--- src/rtl/project_pwm_pkg.sv ---
// ---------------------------------------------------------------------------
// project_pwm_pkg
// Shared definitions for the PWM capture path: the capture FSM state
// encoding, the default counter width and its saturation value.
// Ports: none (package only).
// ---------------------------------------------------------------------------
package project_pwm_pkg;

    // Default counter/result width, matching the period register of the
    // counter blocks.
    localparam int DEFAULT_WIDTH = 16;

    // Saturation value of a DEFAULT_WIDTH counter. Instances with a
    // different WIDTH derive their own all-ones value locally.
    localparam logic [DEFAULT_WIDTH-1:0] COUNT_MAX = {DEFAULT_WIDTH{1'b1}};

    // Capture FSM states.
    typedef enum logic [1:0] {
        ST_IDLE = 2'd0,
        ST_HIGH = 2'd1,
        ST_LOW  = 2'd2,
        ST_OVF  = 2'd3
    } captureState_t;

endpackage

--- src/rtl/project_input_sync.sv ---
// ---------------------------------------------------------------------------
// project_input_sync
// Brings an asynchronous level into the i_clk domain through SYNC_STAGES
// flops, then compares against a one-flop delayed copy to produce
// single-cycle rise and fall pulses. Both pulses see the same latency, so
// durations measured between them are exact.
// Ports:
//   i_clk      system clock
//   i_reset_n  synchronous active-low reset (clears all flops)
//   i_async    asynchronous input level
//   o_rise     one-cycle pulse on a synchronized 0->1 transition
//   o_fall     one-cycle pulse on a synchronized 1->0 transition
// ---------------------------------------------------------------------------
module project_input_sync #(
    parameter int SYNC_STAGES = 2
) (
    input  logic i_clk,
    input  logic i_reset_n,
    input  logic i_async,
    output logic o_rise,
    output logic o_fall
);

    logic [SYNC_STAGES-1:0] r_sync;
    logic                   r_delay;
    logic                   w_synced;

    // Synchronizer chain plus the edge-detect delay flop. Only reset clears
    // these; a capture clear leaves them alone so a level already present on
    // the input is not mistaken for a new edge afterwards.
    always_ff @(posedge i_clk) begin
        if (!i_reset_n) begin
            r_sync  <= '0;
            r_delay <= 1'b0;
        end else begin
            r_sync  <= {r_sync[SYNC_STAGES-2:0], i_async};
            r_delay <= w_synced;
        end
    end

    assign w_synced = r_sync[SYNC_STAGES-1];

    // Edge pulses: synchronized level differs from its delayed copy.
    assign o_rise = w_synced & ~r_delay;
    assign o_fall = ~w_synced & r_delay;

endmodule

--- src/rtl/project_pwm_capture.sv ---
// ---------------------------------------------------------------------------
// project_pwm_capture
// Input-capture block for the PWM output path. Measures period (rise to
// rise) and high time (rise to fall) of i_pwm in i_clk cycles and posts each
// completed measurement with a one-cycle o_valid strobe. Every rising edge
// closes one measurement and opens the next, so back-to-back periods are
// measured without gaps.
// Ports:
//   i_clk       system clock
//   i_reset_n   synchronous active-low reset
//   i_en        capture enable; low parks the FSM in IDLE, results held
//   i_clear     synchronous clear of results, overflow flag and state
//   i_pwm       asynchronous PWM waveform under measurement
//   o_period    last measured period, cycles
//   o_high      last measured high time, cycles
//   o_valid     one-cycle strobe when o_period/o_high update
//   o_overflow  sticky flag: a measurement ran past 2^WIDTH-1 cycles
//   o_busy      high while a measurement is in progress
// ---------------------------------------------------------------------------
module project_pwm_capture
    import project_pwm_pkg::*;
#(
    parameter int WIDTH       = DEFAULT_WIDTH,
    parameter int SYNC_STAGES = 2
) (
    input  logic             i_clk,
    input  logic             i_reset_n,
    input  logic             i_en,
    input  logic             i_clear,
    input  logic             i_pwm,
    output logic [WIDTH-1:0] o_period,
    output logic [WIDTH-1:0] o_high,
    output logic             o_valid,
    output logic             o_overflow,
    output logic             o_busy
);

    localparam logic [WIDTH-1:0] CNT_MAX = {WIDTH{1'b1}};
    localparam logic [WIDTH-1:0] CNT_ONE = WIDTH'(1);

    captureState_t    r_state;
    captureState_t    w_nextState;
    logic [WIDTH-1:0] r_count;
    logic [WIDTH-1:0] r_highLatch;
    logic [WIDTH-1:0] r_period;
    logic [WIDTH-1:0] r_high;
    logic             r_valid;
    logic             r_overflow;

    logic             w_rise;
    logic             w_fall;
    logic             w_atMax;
    logic             w_loadCount;
    logic             w_countRun;
    logic             w_latchHigh;
    logic             w_publish;
    logic             w_setOvf;
    logic             w_busy;

    project_input_sync #(
        .SYNC_STAGES (SYNC_STAGES)
    ) u_inputSync (
        .i_clk     (i_clk),
        .i_reset_n (i_reset_n),
        .i_async   (i_pwm),
        .o_rise    (w_rise),
        .o_fall    (w_fall)
    );

    assign w_atMax = (r_count == CNT_MAX);

    // State register. Reset and clear both return to IDLE; a disabled block
    // also parks in IDLE so the first measurement after re-enable starts
    // cleanly at the next rising edge.
    always_ff @(posedge i_clk) begin
        if (!i_reset_n || i_clear || !i_en) begin
            r_state <= ST_IDLE;
        end else begin
            r_state <= w_nextState;
        end
    end

    // Next-state logic. A fall in IDLE or OVF carries no information and is
    // ignored; only a rising edge can start a measurement. A fall at the
    // saturation cycle still counts as a valid high time.
    always_comb begin
        w_nextState = r_state;
        case (r_state)
            ST_IDLE: begin
                if (w_rise) w_nextState = ST_HIGH;
            end
            ST_HIGH: begin
                if (w_fall)       w_nextState = ST_LOW;
                else if (w_atMax) w_nextState = ST_OVF;
            end
            ST_LOW: begin
                if (w_rise)       w_nextState = ST_HIGH;
                else if (w_atMax) w_nextState = ST_OVF;
            end
            ST_OVF: begin
                if (w_rise) w_nextState = ST_HIGH;
            end
            default: w_nextState = ST_IDLE;
        endcase
    end

    // Output/control decode. Any rise outside HIGH reloads the counter to 1,
    // which both opens a fresh measurement and resynchronizes after OVF. Only
    // a rise in LOW has a complete period to publish.
    always_comb begin
        w_loadCount = 1'b0;
        w_countRun  = 1'b0;
        w_latchHigh = 1'b0;
        w_publish   = 1'b0;
        w_setOvf    = 1'b0;
        w_busy      = (r_state != ST_IDLE);
        case (r_state)
            ST_IDLE: begin
                w_loadCount = w_rise;
            end
            ST_HIGH: begin
                w_countRun  = 1'b1;
                w_latchHigh = w_fall;
                w_setOvf    = !w_fall && w_atMax;
            end
            ST_LOW: begin
                w_countRun  = 1'b1;
                w_loadCount = w_rise;
                w_publish   = w_rise;
                w_setOvf    = !w_rise && w_atMax;
            end
            ST_OVF: begin
                w_loadCount = w_rise;
            end
            default: begin
                w_busy = 1'b0;
            end
        endcase
    end

    // Measurement datapath. The counter saturates rather than wrapping, so a
    // stuck input drives it to CNT_MAX and into OVF. Results and the sticky
    // overflow flag survive a disable; only reset or clear zero them, and a
    // clear wins over a coincident publish.
    always_ff @(posedge i_clk) begin
        if (!i_reset_n || i_clear) begin
            r_count     <= '0;
            r_highLatch <= '0;
            r_period    <= '0;
            r_high      <= '0;
            r_valid     <= 1'b0;
            r_overflow  <= 1'b0;
        end else if (!i_en) begin
            r_count <= '0;
            r_valid <= 1'b0;
        end else begin
            r_valid <= w_publish;
            if (w_loadCount) begin
                r_count <= CNT_ONE;
            end else if (w_countRun) begin
                if (!w_atMax) r_count <= r_count + CNT_ONE;
            end else begin
                r_count <= '0;
            end
            if (w_latchHigh) r_highLatch <= r_count;
            if (w_publish) begin
                r_period <= r_count;
                r_high   <= r_highLatch;
            end
            if (w_setOvf) r_overflow <= 1'b1;
        end
    end

    assign o_period   = r_period;
    assign o_high     = r_high;
    assign o_valid    = r_valid;
    assign o_overflow = r_overflow;
    assign o_busy     = w_busy;

endmodule
--- config.mk ---
export PLATFORM = ihp-sg13g2
export DESIGN_NAME = project_pwm_capture
export DESIGN_NICKNAME = d
export VERILOG_FILES = /design/src/rtl/project_pwm_pkg.sv /design/src/rtl/project_input_sync.sv /design/src/rtl/project_pwm_capture.sv
export SDC_FILE = /design/constraint.sdc
export NUM_CORES = 1
export LEC_CHECK = 0
export ABC_AREA = 1
export BUFFER_PORTS_ARGS = -buffer_cell sg13g2_buf_2
export CORE_MARGIN = 25
export CORE_UTILIZATION = 57
export DETAILED_ROUTE_END_ITERATION = 6
export PLACE_DENSITY = 0.81
export SLEW_MARGIN = 30
export SYNTH_ARGS = -nofsm -noshare
export SYNTH_HDL_FRONTEND = slang
export SYNTH_SLANG_ARGS = --single-unit
--- constraint.sdc ---
create_clock -name i_clk -period 1.3 [get_ports i_clk]
set_clock_uncertainty 0.05 [all_clocks]
set_input_delay 0.195 -clock i_clk [delete_from_list [all_inputs] [get_ports i_clk]]
set_output_delay 0.195 -clock i_clk [all_outputs]
set_load 0.1 [all_outputs]
After elaboration in Yosys (flattened, before gate mapping)
Index checks and enable logic that the tools add are counted.

Register bits after elaboration: 71. Latch bits: 0. Bits in writable memories: 0. ROM bits: 0. Input port bits: 5. Output and inout bits: 35. Logic and storage cells: 54. Memories: 0.

Add/sub/neg operators: 1. $mul: 0. Divide/modulo/power cells: 0. $lt $le $gt $ge: 0. Equal/unequal tests: 6. Shift operators: 0. Muxes and demuxes: 13. Bitwise gates (word level): 6. Reduce and logical (&&, ||, !) cells: 18.

Operators with widths (count): 16-bit by 1-bit adder with 16-bit output (second input constant) (1); 16-bit == test (second input constant) (1); 2-bit 2-to-1 mux (4); 1-bit 2-to-1 mux (7); 2-bit case mux with 3 select lines (1); 2-bit AND reduction (3); 2-bit OR reduction (3); 2-bit == test (second input constant) (2); 1-bit logical NOT (4); 1-bit NOT (4); 4-bit OR reduction (1); 3-bit != test (second input constant) (1); 3-bit OR reduction (1); 1-bit AND (2); 2-bit by 1-bit == test with 1-bit output (second input constant) (1); 1-bit logical AND (2); 2-bit logical NOT (1); 1-bit logical OR (2); 2-bit by 1-bit != test with 1-bit output (second input constant) (1); 1-bit case mux with 2 select lines (1); 2-bit nonzero test (1).

Longest topological paths before layout
Gate-level depths: netlist of the first run.

Depth after elaboration: 6. Mapped depth: 9. Depth with buffers taken out: 9.

Hierarchy
Synthesis of the first run repeated with hierarchy kept, for this count alone.

Cell total of the unflattened synthesis: 360. Area, all modules: 5797.0 um^2.

By module, submodules not included: project_pwm_capture (instances 1, cells an instance 346, area an instance 5553.9 um^2, seq. area each 3331.2 um^2); project_input_sync (instances 1, cells an instance 14, area an instance 243.1 um^2, seq. area each 147.0 um^2).

Least setup slack after synthesis of the first run
Ideal clock, no wire load.

Kind: register -> register. Start: reg r_count[0]. End: reg r_count[1]. Setup time: 0.126 ns. Arrival: 1.004 ns. Required time: 1.124 ns. Slack: 0.120 ns. Stages on the path, launching flop included: 10. Path buffers: 1. Clock period less this slack: 1.180 ns. Cells stage by stage: dfrbpq_1 nand2_2 nor2b_2 nand3_1 nor3_2 nand2_2 nor2_2 inv_4 buf_16 a21oi_2.

Longest elaborated chain between the ends: 1. Elaborated cells between the ends (all ways): 2. Classes of those cells: add/sub (1); eq/ne (1).

RTL lines: start, declared (RTL line project_pwm_capture.sv:43) `logic [WIDTH-1:0] r_count;`; start signal, assigned (RTL line project_pwm_capture.sv:161) `if (!w_atMax) r_count <= r_count + CNT_ONE;`; 16-bit by 1-bit adder with 16-bit output / 16-bit == test (equally long branches) (RTL line project_pwm_capture.sv:161, project_pwm_capture.sv:70).

Several ways; a longest one is shown, not always the timed one. A chain may end at the register's enable or synchronous reset.

Worst setup path after layout of the first run
Start: reg r_count[1]. End: reg r_count[12].

Same word-level chain as after synthesis.

==> flow_summary.ini, run 1 <==
[synthesis]
synth_flop_cell = dfrbpq_1
ys_warn_count = 1
synth_area_leaders = dfrbpq_1 60%, a21oi_1 8.8%, o21ai_1 8.1%
synth_cell_type_count = 25
yosysTopAreaCell = dfrbpq_1
synth_commonest_cells = 73 x inv_1, 71 x dfrbpq_1, 56 x a21oi_1, 52 x o21ai_1, 19 x nand2_1
yosysMostFrequentCell = inv_1
synth_top_area_share = 0.600
ys_seq_elements = 71
syn_area_um2 = 5800
postSynthAreaPerCell_um2 = 16.8
yosysSeqAreaShare = 0.600
syn_inst = 345

[die]
nWellTaps = 0
die_w_um = 151
start_util = 0.588
core_um2 = 9860
dieHeight_um = 151
io_pins = 40
dieArea_um2 = 22800
rows = 26

[critical_path]
path_cells = nand2_2 > nor2b_2 > buf_2 > nand3_1 > buf_4 > nor3_2 > nand3_1 > nand2_1 > nand2_1 > nor2b_1 > nor2b_2
crit_family = simple AND/OR/NAND/NOR gates
r2r_start = r_count[1]$_SDFFE_PP0N_
r2r_cells = 11
worstPathArrival_ns = 1.49
cp_slowest_stage_delay_ns = 0.19
cp_slowest_cell = dfrbpq_2
end_kind = flop
r2r-end = r_count[12]$_SDFFE_PP0N_
path_class = flop to flop
r2r_setup_slack_ns = -0.02
path_max_fanout = 4
critPathBufInv = 2
cp-start-kind = flop
worstPathRequired_ns = 1.47

[sta]
rsz0062_at_grt = true
hold_viol = 0
min_period_over_period = 1.02
whs_ns = 0.0993
drv_fanout = 1
worst-slew-pin-transition_ns = 0.230
period_needed_ns = 1.32
fin_ws_ns = -0.0231
slew_headroom = 0.908
timing.fmax_mhz = 756
maxSlewViolCount = 0
setup_viol = 1

[placed_design]
globalplace.congestion = 0.472
dpl_cell_area_um2 = 6870
io_buffers = 39
dp_hpwl_um = 7570

[grt]
grt_pass1_wl_um = 15800
antenna_found_initial = 0
first_global_vias = 2592
grt_overflow = 0
grtUsageTotal = 0.0629
grt_max_degree = 17

[finish]
drive_gt1_frac = 0.195
diodes = 0
fin_nets = 520
postLayoutCoreUtil = 0.763
areaGrowthSynthToFinish_pct = 29.7
fillers = 428
fin_area_um2 = 7520

[run_status]
violations = max-fanout violations, negative setup slack
status = finished, violations left

[worst_hold_path]
hold_path_depth = 5
worstHoldStart = i_en
min_path_type = input pin to flop
holdPathEnd = o_overflow$_SDFFE_PP0P_

[power]
p_leak_uw = 0.189
ir_worst_vdd_uv = 4790
power.density_nw_per_um2 = 611

[clocking]
clockRootBuffer = buf_4
clock_latency_ns = 0.33
clock_sinks = 71
clock_path_buffers = 2
cts_inserted_buffers = 17
tritoncts = done
h-tree-depth = 4
clk_pin_slew_ns = 0.03

[drt]
drt-initial-drc-count = 117
drcViolationCount = 0
via_count = 2568
first_pass_iters = 4
routedWlPerCell_um = 19.1
totalWireLength_um = 9990
routed_via_density = 4.92
ant_nets = 0

[flow_run]
max_cap_violations = 0
==> worst max path at each step <==
stage | from | endpoint | slack (ns) | depth (start not counted)
2_1_floorplan | r_count[0]$_SDFFE_PP0P_ | r_count[1]$_SDFFE_PP0N_ | 0.12 | 9
3_3_place_gp | u_inputSync.r_sync[1]$_SDFF_PN0_ | o_period[10]$_SDFFE_PP0P_ | 0.06 | 7
3_5_place_dp | r_count[1]$_SDFFE_PP0N_ | r_count[8]$_SDFFE_PP0N_ | 0.05 | 9
4_1_cts | r_count[1]$_SDFFE_PP0N_ | r_count[12]$_SDFFE_PP0N_ | 0.01 | 9
5_1_grt | r_count[1]$_SDFFE_PP0N_ | r_count[12]$_SDFFE_PP0N_ | -0.1 | 11
6_report | r_count[1]$_SDFFE_PP0N_ | r_count[12]$_SDFFE_PP0N_ | -0.02 | 11
==> kinds of logic (layout without fill, tap and decap cells) <==
group | Yosys count | count (layout) | synth area share
other | 1 | 71 | 0.00125
flip-flops | 71 | 71 | 0.600
XOR/XNOR | 11 | 11 | 0.0275
AO/OA/AOI/OAI | 119 | 119 | 0.196
AND/OR/NAND/NOR | 52 | 52 | 0.0773
buffers and inverters | 91 | 198 | 0.0985
==> repair_timing <==
| action | 4_1_cts | 5_1_grt |
|---|---|---|
| hold buffers | 3 | 0 |
| gates resized for setup | 0 | 16 |
| hold endpoints to repair | 3 | 0 |
| endpoints found under the setup margin | 0 | 29 |
| setup buffers | 0 | 12 |
==> per-layer routing <==
metal   vias to the layer above  part of all wire  track usage  wire length (µm)
Metal5                        -                 0            0                 0
Metal4                        0             0.020      0.00267               198
Metal3                       40              0.41       0.0948              4120
Metal2                     1083              0.57        0.162              5670
Metal1                     1445                 -            -                 -
==> state kept, by name, indices dropped and copies added, names as in the netlist <==
name,flops
o_high,16
o_overflow,1
o_period,16
o_valid,1
r_count,16
r_highLatch,16
r_state,2
u_inputSync.r_delay,1
u_inputSync.r_sync,2
==> stage by stage <==
stage	TNS, ns	std cells	power, µW	setup slack, ns
floorplan	0	415	3060	0.120
global placement	0	481	3080	0.0640
detailed placement	0	481	3080	0.0489
CTS	0	510	4620	0.0111
global route	-0.729	522	4750	-0.0982
finish	-0.0231	522	4600	-0.0231
==> placed cells by master (no fill, tap or decap), drive strengths merged <==
cell	count
nor2b	5
buf	112
tiehi	71
nand4	2
inv	83
a21oi	66
o21ai	52
nor3	3
nand2b	1
xnor2	7
nand3	5
and2	1
nand2	21
dfrbpq	71
xor2	4
nor2	14
dlygate4sd3	3
a22oi	1
==> worst min-delay path, stage by stage <==
cell and delay (ns):
buf_2 0.07, inv_1 0.04, a21oi_1 0.04, nand3_1 0.04
a21oi_1 0.05
==> area by class of cell <==
type	instances	area (µm²)	area share
Clock inverter	9	49.0	0.00651
Tie cell	71	515	0.0685
Clock buffer	17	392	0.0521
Multi-Input combinational cell	182	1790	0.237
Timing Repair Buffer	98	893	0.119
Inverter	74	408	0.0543
Sequential cell	71	3480	0.463
==> where the power goes <==
part	internal, µW	switching, µW
Combinational	28.5	72.4
Sequential	2960	1.87
Clock	946	591
Total	3930	666
Power figures use the tool's default switching activity.
==> run 2, diff against run 1 <==
--- a/config.mk
+++ b/config.mk
@@ -11,6 +11,7 @@
 export CORE_UTILIZATION = 57
 export DETAILED_ROUTE_END_ITERATION = 6
 export PLACE_DENSITY = 0.81
+export SETUP_SLACK_MARGIN = 0.5
 export SLEW_MARGIN = 30
 export SYNTH_ARGS = -nofsm -noshare
 export SYNTH_HDL_FRONTEND = slang
==> run 2 against run 1 <==
The flow now stops in global routing (5_1_grt). Synthesized area is the same. Synthesized cell count unchanged.
==> flow_summary.ini, run 2 <==
[die]
dieHeight_um = 151
rows = 26
io_pins = 40
start_util = 0.588
die_w_um = 151

[run_status]
firstError = [ERROR DPL-0038] Utilization greater than 100%, impossible to legalize
status = stopped before the end
stop_stage = global routing (5_1_grt)

[synthesis]
synth_flop_cell = dfrbpq_1
synth_commonest_cells = 73 x inv_1, 71 x dfrbpq_1, 56 x a21oi_1, 52 x o21ai_1, 19 x nand2_1
postSynthAreaPerCell_um2 = 16.8
syn_inst = 345
ys_seq_elements = 71
synth_top_area_share = 0.600
synth_area_leaders = dfrbpq_1 60%, a21oi_1 8.8%, o21ai_1 8.1%
yosysMostFrequentCell = inv_1
synth_cell_type_count = 25
yosysTopAreaCell = dfrbpq_1
syn_area_um2 = 5800
ys_warn_count = 1
yosysSeqAreaShare = 0.600

[placed_design]
io_buffers = 39
globalplace.congestion = 0.476
dp_hpwl_um = 7530

[grt]
grt_max_degree = 17

[clocking]
cts_inserted_buffers = 17
clockRootBuffer = buf_4
h-tree-depth = 4
clock_sinks = 71
clock_path_buffers = 2

[sta]
worst-endpoint-pin-kind = register input
grt-worst-endpoint = r_count[13]$_SDFFE_PP0N_/D
## run 2: cell counts after synthesis
No cell type changed its count.
## run 2: logic make-up after synthesis
group / share of synthesized area
buffers and inverters: 0.0985
and+or+nand+nor: 0.0773
AOI/OAI and AO/OA: 0.196
other: 0.00125
DFF: 0.600
xor gates and xnor gates: 0.0275
## run 2: through the flow
stage	utilization	worst slack, ns	cell area (µm²)	std cells
after floorplan	-	0.153	6540	415
after global placement	0.702	0.0948	6930	478
after detailed placement	0.702	0.0308	6930	478
after CTS	0.941	0.121	9270	575
## run 2: repair_timing
action,in CTS
hold endpoints to repair,3
setup buffers,63
resized for setup,186
setup endpoints to repair,103
pin swaps,22
hold buffers,2
==> run 3, diff against run 2 <==
--- a/config.mk
+++ b/config.mk
@@ -8,10 +8,9 @@
 export ABC_AREA = 1
 export BUFFER_PORTS_ARGS = -buffer_cell sg13g2_buf_2
 export CORE_MARGIN = 25
-export CORE_UTILIZATION = 57
+export CORE_UTILIZATION = 40
 export DETAILED_ROUTE_END_ITERATION = 6
-export PLACE_DENSITY = 0.81
-export SETUP_SLACK_MARGIN = 0.5
+export PLACE_DENSITY_LB_ADDON = 0.15
 export SLEW_MARGIN = 30
 export SYNTH_ARGS = -nofsm -noshare
 export SYNTH_HDL_FRONTEND = slang
==> run 3 against run 2 <==
The flow now finishes, with violations (max-fanout violations).
==> flow_summary.ini, run 3 (synthesized netlist as in run 1, its figures left out) <==
[run_status]
status = finished, violations left
violations = max-fanout violations

[critical_path]
path_cells = nand2_2 > nor2_2 > nand3_1 > nor3_2 > nand2_2 > nor2_2 > inv_4 > buf_4 > a21oi_2
cp_slowest_cell = dfrbpq_2
worstPathRequired_ns = 1.46
r2r_setup_slack_ns = 0.08
cp-start-kind = flop
path_class = flop to flop
worstPathArrival_ns = 1.38
cp_slowest_stage_delay_ns = 0.19
end_kind = flop
path_max_fanout = 8
crit_family = simple AND/OR/NAND/NOR gates
critPathBufInv = 2

[sta]
worst-slew-pin-transition_ns = 0.218
setup_viol = 0
min_period_over_period = 0.940
drv_fanout = 1
rsz0062_at_grt = true
period_needed_ns = 1.22
hold_viol = 0
maxSlewViolCount = 0
timing.fmax_mhz = 818
slew_headroom = 0.913

[finish]
fin_cells = 519
diodes = 0
multiInputGateArea_um2 = 1760
fin_area_um2 = 7430
seqCellArea_um2 = 3480
layout_common_cells = 82 x inv_1, 71 x tiehi, 70 x dfrbpq_1
fin_nets = 517
drive_gt1_frac = 0.181
fillers = 833
final_common_cell = inv_1
areaGrowthSynthToFinish_pct = 28.2

[clocking]
clock_path_buffers = 2
clock_latency_ns = 0.33
clock_sinks = 71
cts_inserted_buffers = 17
clockRootBuffer = buf_4
tritoncts = done
h-tree-depth = 4
clk_pin_slew_ns = 0.03

[drt]
wl_metal2_um = 5580
first_pass_iters = 6
routed_via_density = 4.79
drcViolationCount = 0
wl_metal4_um = 158
totalWireLength_um = 10100
top_layer = Metal4
drt-initial-drc-count = 98
ant_nets = 0
routedWlPerCell_um = 19.5
via_count = 2486
metal3_wirelength_um = 4390

[die]
dieHeight_um = 170
die_w_um = 170
start_util = 0.414
io_pins = 40
core_um2 = 14000
dieArea_um2 = 29000
nWellTaps = 0
rows = 31

[power]
p_sw_uw = 670
p_clk_frac = 0.336
power.density_nw_per_um2 = 619
p_leak_uw = 0.437
comb_power_share = 0.021
sequentialPowerShare = 0.643
ir_worst_vdd_uv = 7380
switching_share = 0.146
p_int_uw = 3930

[grt]
grt_overflow = 0
grt_pass1_wl_um = 16100
antenna_found_initial = 0
grtUsageTotal = 0.0505
grt_max_degree = 17
first_global_vias = 2573

[placed_design]
globalplace.congestion = 0.487
dp.cells = 487
dpl_cell_area_um2 = 6890
dp_hpwl_um = 7860
io_buffers = 39

[flow_run]
max_cap_violations = 0

[worst_hold_path]
min_path_type = input pin to flop
## run 3: path summary, 6_finish.rpt
kind	to	startpoint	cells past startpoint
setup reg to reg	r_count[9]$_SDFFE_PP0N_	r_count[6]$_SDFFE_PP0N_	9
setup / recovery	r_count[9]$_SDFFE_PP0N_	r_count[6]$_SDFFE_PP0N_	9
hold / removal	o_overflow$_SDFFE_PP0P_	i_clear	4
hold reg to reg	u_inputSync.r_sync[1]$_SDFF_PN0_	u_inputSync.r_sync[0]$_SDFF_PN0_	2
## run 3: through the flow
| step | setup TNS [ns] | utilization | hold slack (ns) | power [µW] | worst slack [ns] |
|---|---|---|---|---|---|
| CTS | 0 | 0.527 | 0.0388 | 4660 | 0.0484 |
| detailed placement | 0 | 0.492 | 0.199 | 3080 | 0.0701 |
| global route | -0.0548 | 0.531 | 0.0368 | 4770 | -0.0183 |
| finish | 0 | 0.531 | 0.0540 | 4600 | 0.0775 |
| global placement | 0 | 0.492 | 0.196 | 3080 | 0.0952 |
| floorplan | 0 | - | 0.189 | 3060 | 0.120 |
## run 3: metal layers
| metal | GRT usage | up-vias |
|---|---|---|
| Metal5 | 0 | - |
| Metal4 | 0 | 0 |
| Metal3 | 0.0805 | 25 |
| Metal2 | 0.126 | 1032 |
| Metal1 | - | 1429 |
## run 3: cell type report
class                           count  area share
Inverter                           74      0.0549
Clock inverter                      9     0.00659
Tie cell                           71      0.0693
Multi-Input combinational cell    182       0.237
Clock buffer                       17      0.0527
Timing Repair Buffer               95       0.111
Sequential cell                    71       0.468
## run 3: power by group through the flow
stage	clock [µW]	sequential [µW]	combinational, µW
after floorplan	0	2990	62.0
after global placement	0	2990	86.7
after detailed placement	0	2990	87.6
after CTS	1600	2960	93.2
after global routing	1700	2960	110
final	1550	2960	96.7
## run 3: worst reg2reg max path, stage delays in order, from the launching register on
cell and delay (ns):
dfrbpq_2 0.19, nand2_2 0.05, nor2_2 0.08, nand3_1 0.14
nor3_2 0.14, nand2_2 0.09, nor2_2 0.12, inv_4 0.08
buf_4 0.10, a21oi_2 0.06
## run 3: what timing repair did
action                     in CTS  in global routing
setup buffers                   0                  3
hold endpoints to repair        3                  0
hold buffers                    3                  0
gates resized for setup         0                 10
setup endpoints to repair       0                 17
==> run 4, diff against run 3 <==
--- a/config.mk
+++ b/config.mk
@@ -11,6 +11,7 @@
 export CORE_UTILIZATION = 40
 export DETAILED_ROUTE_END_ITERATION = 6
 export PLACE_DENSITY_LB_ADDON = 0.15
+export RECOVER_POWER = 100
 export SLEW_MARGIN = 30
 export SYNTH_ARGS = -nofsm -noshare
 export SYNTH_HDL_FRONTEND = slang
==> run 4 against run 3 <==
The run still ends with max-fanout violations unresolved. Critical path depth stayed put. Routed wire length is 0.64% lower. Highest routed layer unchanged. Core utilization is 0.45 points lower. Clock power hardly changed. Maximum frequency is 0.28% lower. Die area stayed put. Worst hold slack hardly changed.
==> flow_summary.ini, run 4 (synthesized netlist as in run 1, its figures left out) <==
[run_status]
status = finished, violations left
violations = max-fanout violations

[placed_design]
dp.cells = 487
globalplace.congestion = 0.487
dp_hpwl_um = 7860
io_buffers = 39

[finish]
seqCellArea_um2 = 3480
fin_cells = 519
final_common_cell = inv_1
postLayoutCoreUtil = 0.526
layout_common_cells = 82 x inv_1, 75 x buf_1, 71 x tiehi
multiInputGateArea_um2 = 1760
fin_nets = 517
drive_gt1_frac = 0.114
areaGrowthSynthToFinish_pct = 27.1
fillers = 843
diodes = 0

[die]
die_w_um = 170
core_um2 = 14000
dieHeight_um = 170
nWellTaps = 0
io_pins = 40
dieArea_um2 = 29000
start_util = 0.414
rows = 31

[sta]
period_needed_ns = 1.23
min_period_over_period = 0.943
slew_headroom = 0.830
worst-slew-pin-transition_ns = 0.425
hold_viol = 0
maxSlewViolCount = 0
rsz0062_at_grt = true
timing.fmax_mhz = 816
setup_viol = 0
tns_ns = 0
drv_fanout = 1

[critical_path]
worstPathRequired_ns = 1.46
r2r_start = r_count[6]$_SDFFE_PP0N_
crit_family = simple AND/OR/NAND/NOR gates
path_cells = nand2_2 > nor2_2 > nand3_1 > nor3_2 > nand2_2 > nor2_2 > inv_4 > buf_4 > a21oi_2
cp-start-kind = flop
critical_path_cell_count = 9
r2r_cells = 9
critPathBufInv = 2
path_max_fanout = 8
end_kind = flop
r2r_setup_slack_ns = 0.07
cp_slowest_cell = dfrbpq_2
r2r-end = r_count[9]$_SDFFE_PP0N_
worstPathArrival_ns = 1.38
path_class = flop to flop
cp_slowest_stage_delay_ns = 0.19

[worst_hold_path]
hold_path_depth = 4
worstHoldStart = i_clear
min_path_type = input pin to flop
holdPathEnd = o_overflow$_SDFFE_PP0P_

[power]
comb_power_share = 0.021
power.density_nw_per_um2 = 625
switching_share = 0.146
p_sw_uw = 672
p_clk_frac = 0.336
sequentialPowerShare = 0.643
p_leak_uw = 0.437
p_int_uw = 3930
ir_worst_vdd_uv = 7180

[flow_run]
max_cap_violations = 0

[clocking]
clock_sinks = 71
tritoncts = done
clockRootBuffer = buf_4
clk_pin_slew_ns = 0.03
clock_latency_ns = 0.33
h-tree-depth = 4
cts_inserted_buffers = 17
clock_path_buffers = 2

[grt]
grt_overflow = 0
grt_max_degree = 17
grtUsageTotal = 0.0505
antenna_found_initial = 0
grt_pass1_wl_um = 16100
first_global_vias = 2573

[drt]
ant_nets = 0
routedWlPerCell_um = 19.4
routed_via_density = 4.78
drcViolationCount = 0
via_count = 2479
drt-initial-drc-count = 96
first_pass_iters = 4
totalWireLength_um = 10100
==> run 4: changes by cell type in the layout (fill, tap and decap cells not counted) <==
cell   previous run  this run
buf_1            40        75
buf_2            49        14
==> run 4: metal layers <==
layer | vias up | GRT usage | routed length, µm
Metal1 | 1429 | - | -
Metal2 | 1021 | 0.126 | 5500
Metal3 | 29 | 0.0805 | 4370
Metal4 | 0 | 0 | 194
Metal5 | - | 0 | 0
==> run 4: repair_timing <==
item / 4_1_cts / 5_1_grt
setup endpoints to repair: 0 / 17
setup buffers: 0 / 3
gates resized for setup: 0 / 10
hold endpoints to repair: 3 / 0
hold buffers: 3 / 0
==> run 4: worst min-delay path: stages <==
cell and delay, ns:
buf_2 0.05, nor2b_1 0.04, inv_1 0.07, a21oi_1 0.04
==> run 4: stage by stage <==
| step | setup WS, ns | instance area (µm²) | power [µW] | hold slack (ns) |
|---|---|---|---|---|
| 5_1_grt | -0.0183 | 7370 | 4770 | 0.0368 |
| 4_1_cts | 0.0484 | 7380 | 4660 | 0.0388 |
| 3_3_place_gp | 0.0952 | 6890 | 3080 | 0.196 |
| 3_5_place_dp | 0.0701 | 6890 | 3080 | 0.199 |
| 2_1_floorplan | 0.120 | 6310 | 3060 | 0.189 |
| 6_report | 0.0741 | 7370 | 4610 | 0.0538 |
==> run 4: cell type report <==
type                       instances  share of cell area
timing repair buffer              95               0.104
inverter                          74              0.0554
clock inverter                     9             0.00665
multi-input combinational        182               0.239
sequential                        71               0.472
tie                               71              0.0699
clock buffer                      17              0.0532
==> run 4: worst max path at each step <==
stage                                  from                 endpoint  slack (ns)
floorplan           r_count[0]$_SDFFE_PP0P_  r_count[1]$_SDFFE_PP0N_        0.12
global placement                  i_reset_n  o_high[12]$_SDFFE_PP0P_         0.1
detailed placement                i_reset_n  o_high[12]$_SDFFE_PP0P_        0.07
CTS                               i_reset_n  o_high[13]$_SDFFE_PP0P_        0.05
global route        r_state[1]$_SDFFE_PP0P_  o_high[13]$_SDFFE_PP0P_       -0.02
finish              r_count[6]$_SDFFE_PP0N_  r_count[9]$_SDFFE_PP0N_        0.07
==> run 4: power groups by stage <==
stage / sequential, µW / combinational [µW] / clock, µW
after floorplan: 2990 / 62.0 / 0
after global placement: 2990 / 86.7 / 0
after detailed placement: 2990 / 87.6 / 0
after CTS: 2960 / 93.2 / 1600
after global routing: 2960 / 110 / 1700
final: 2960 / 96.8 / 1550
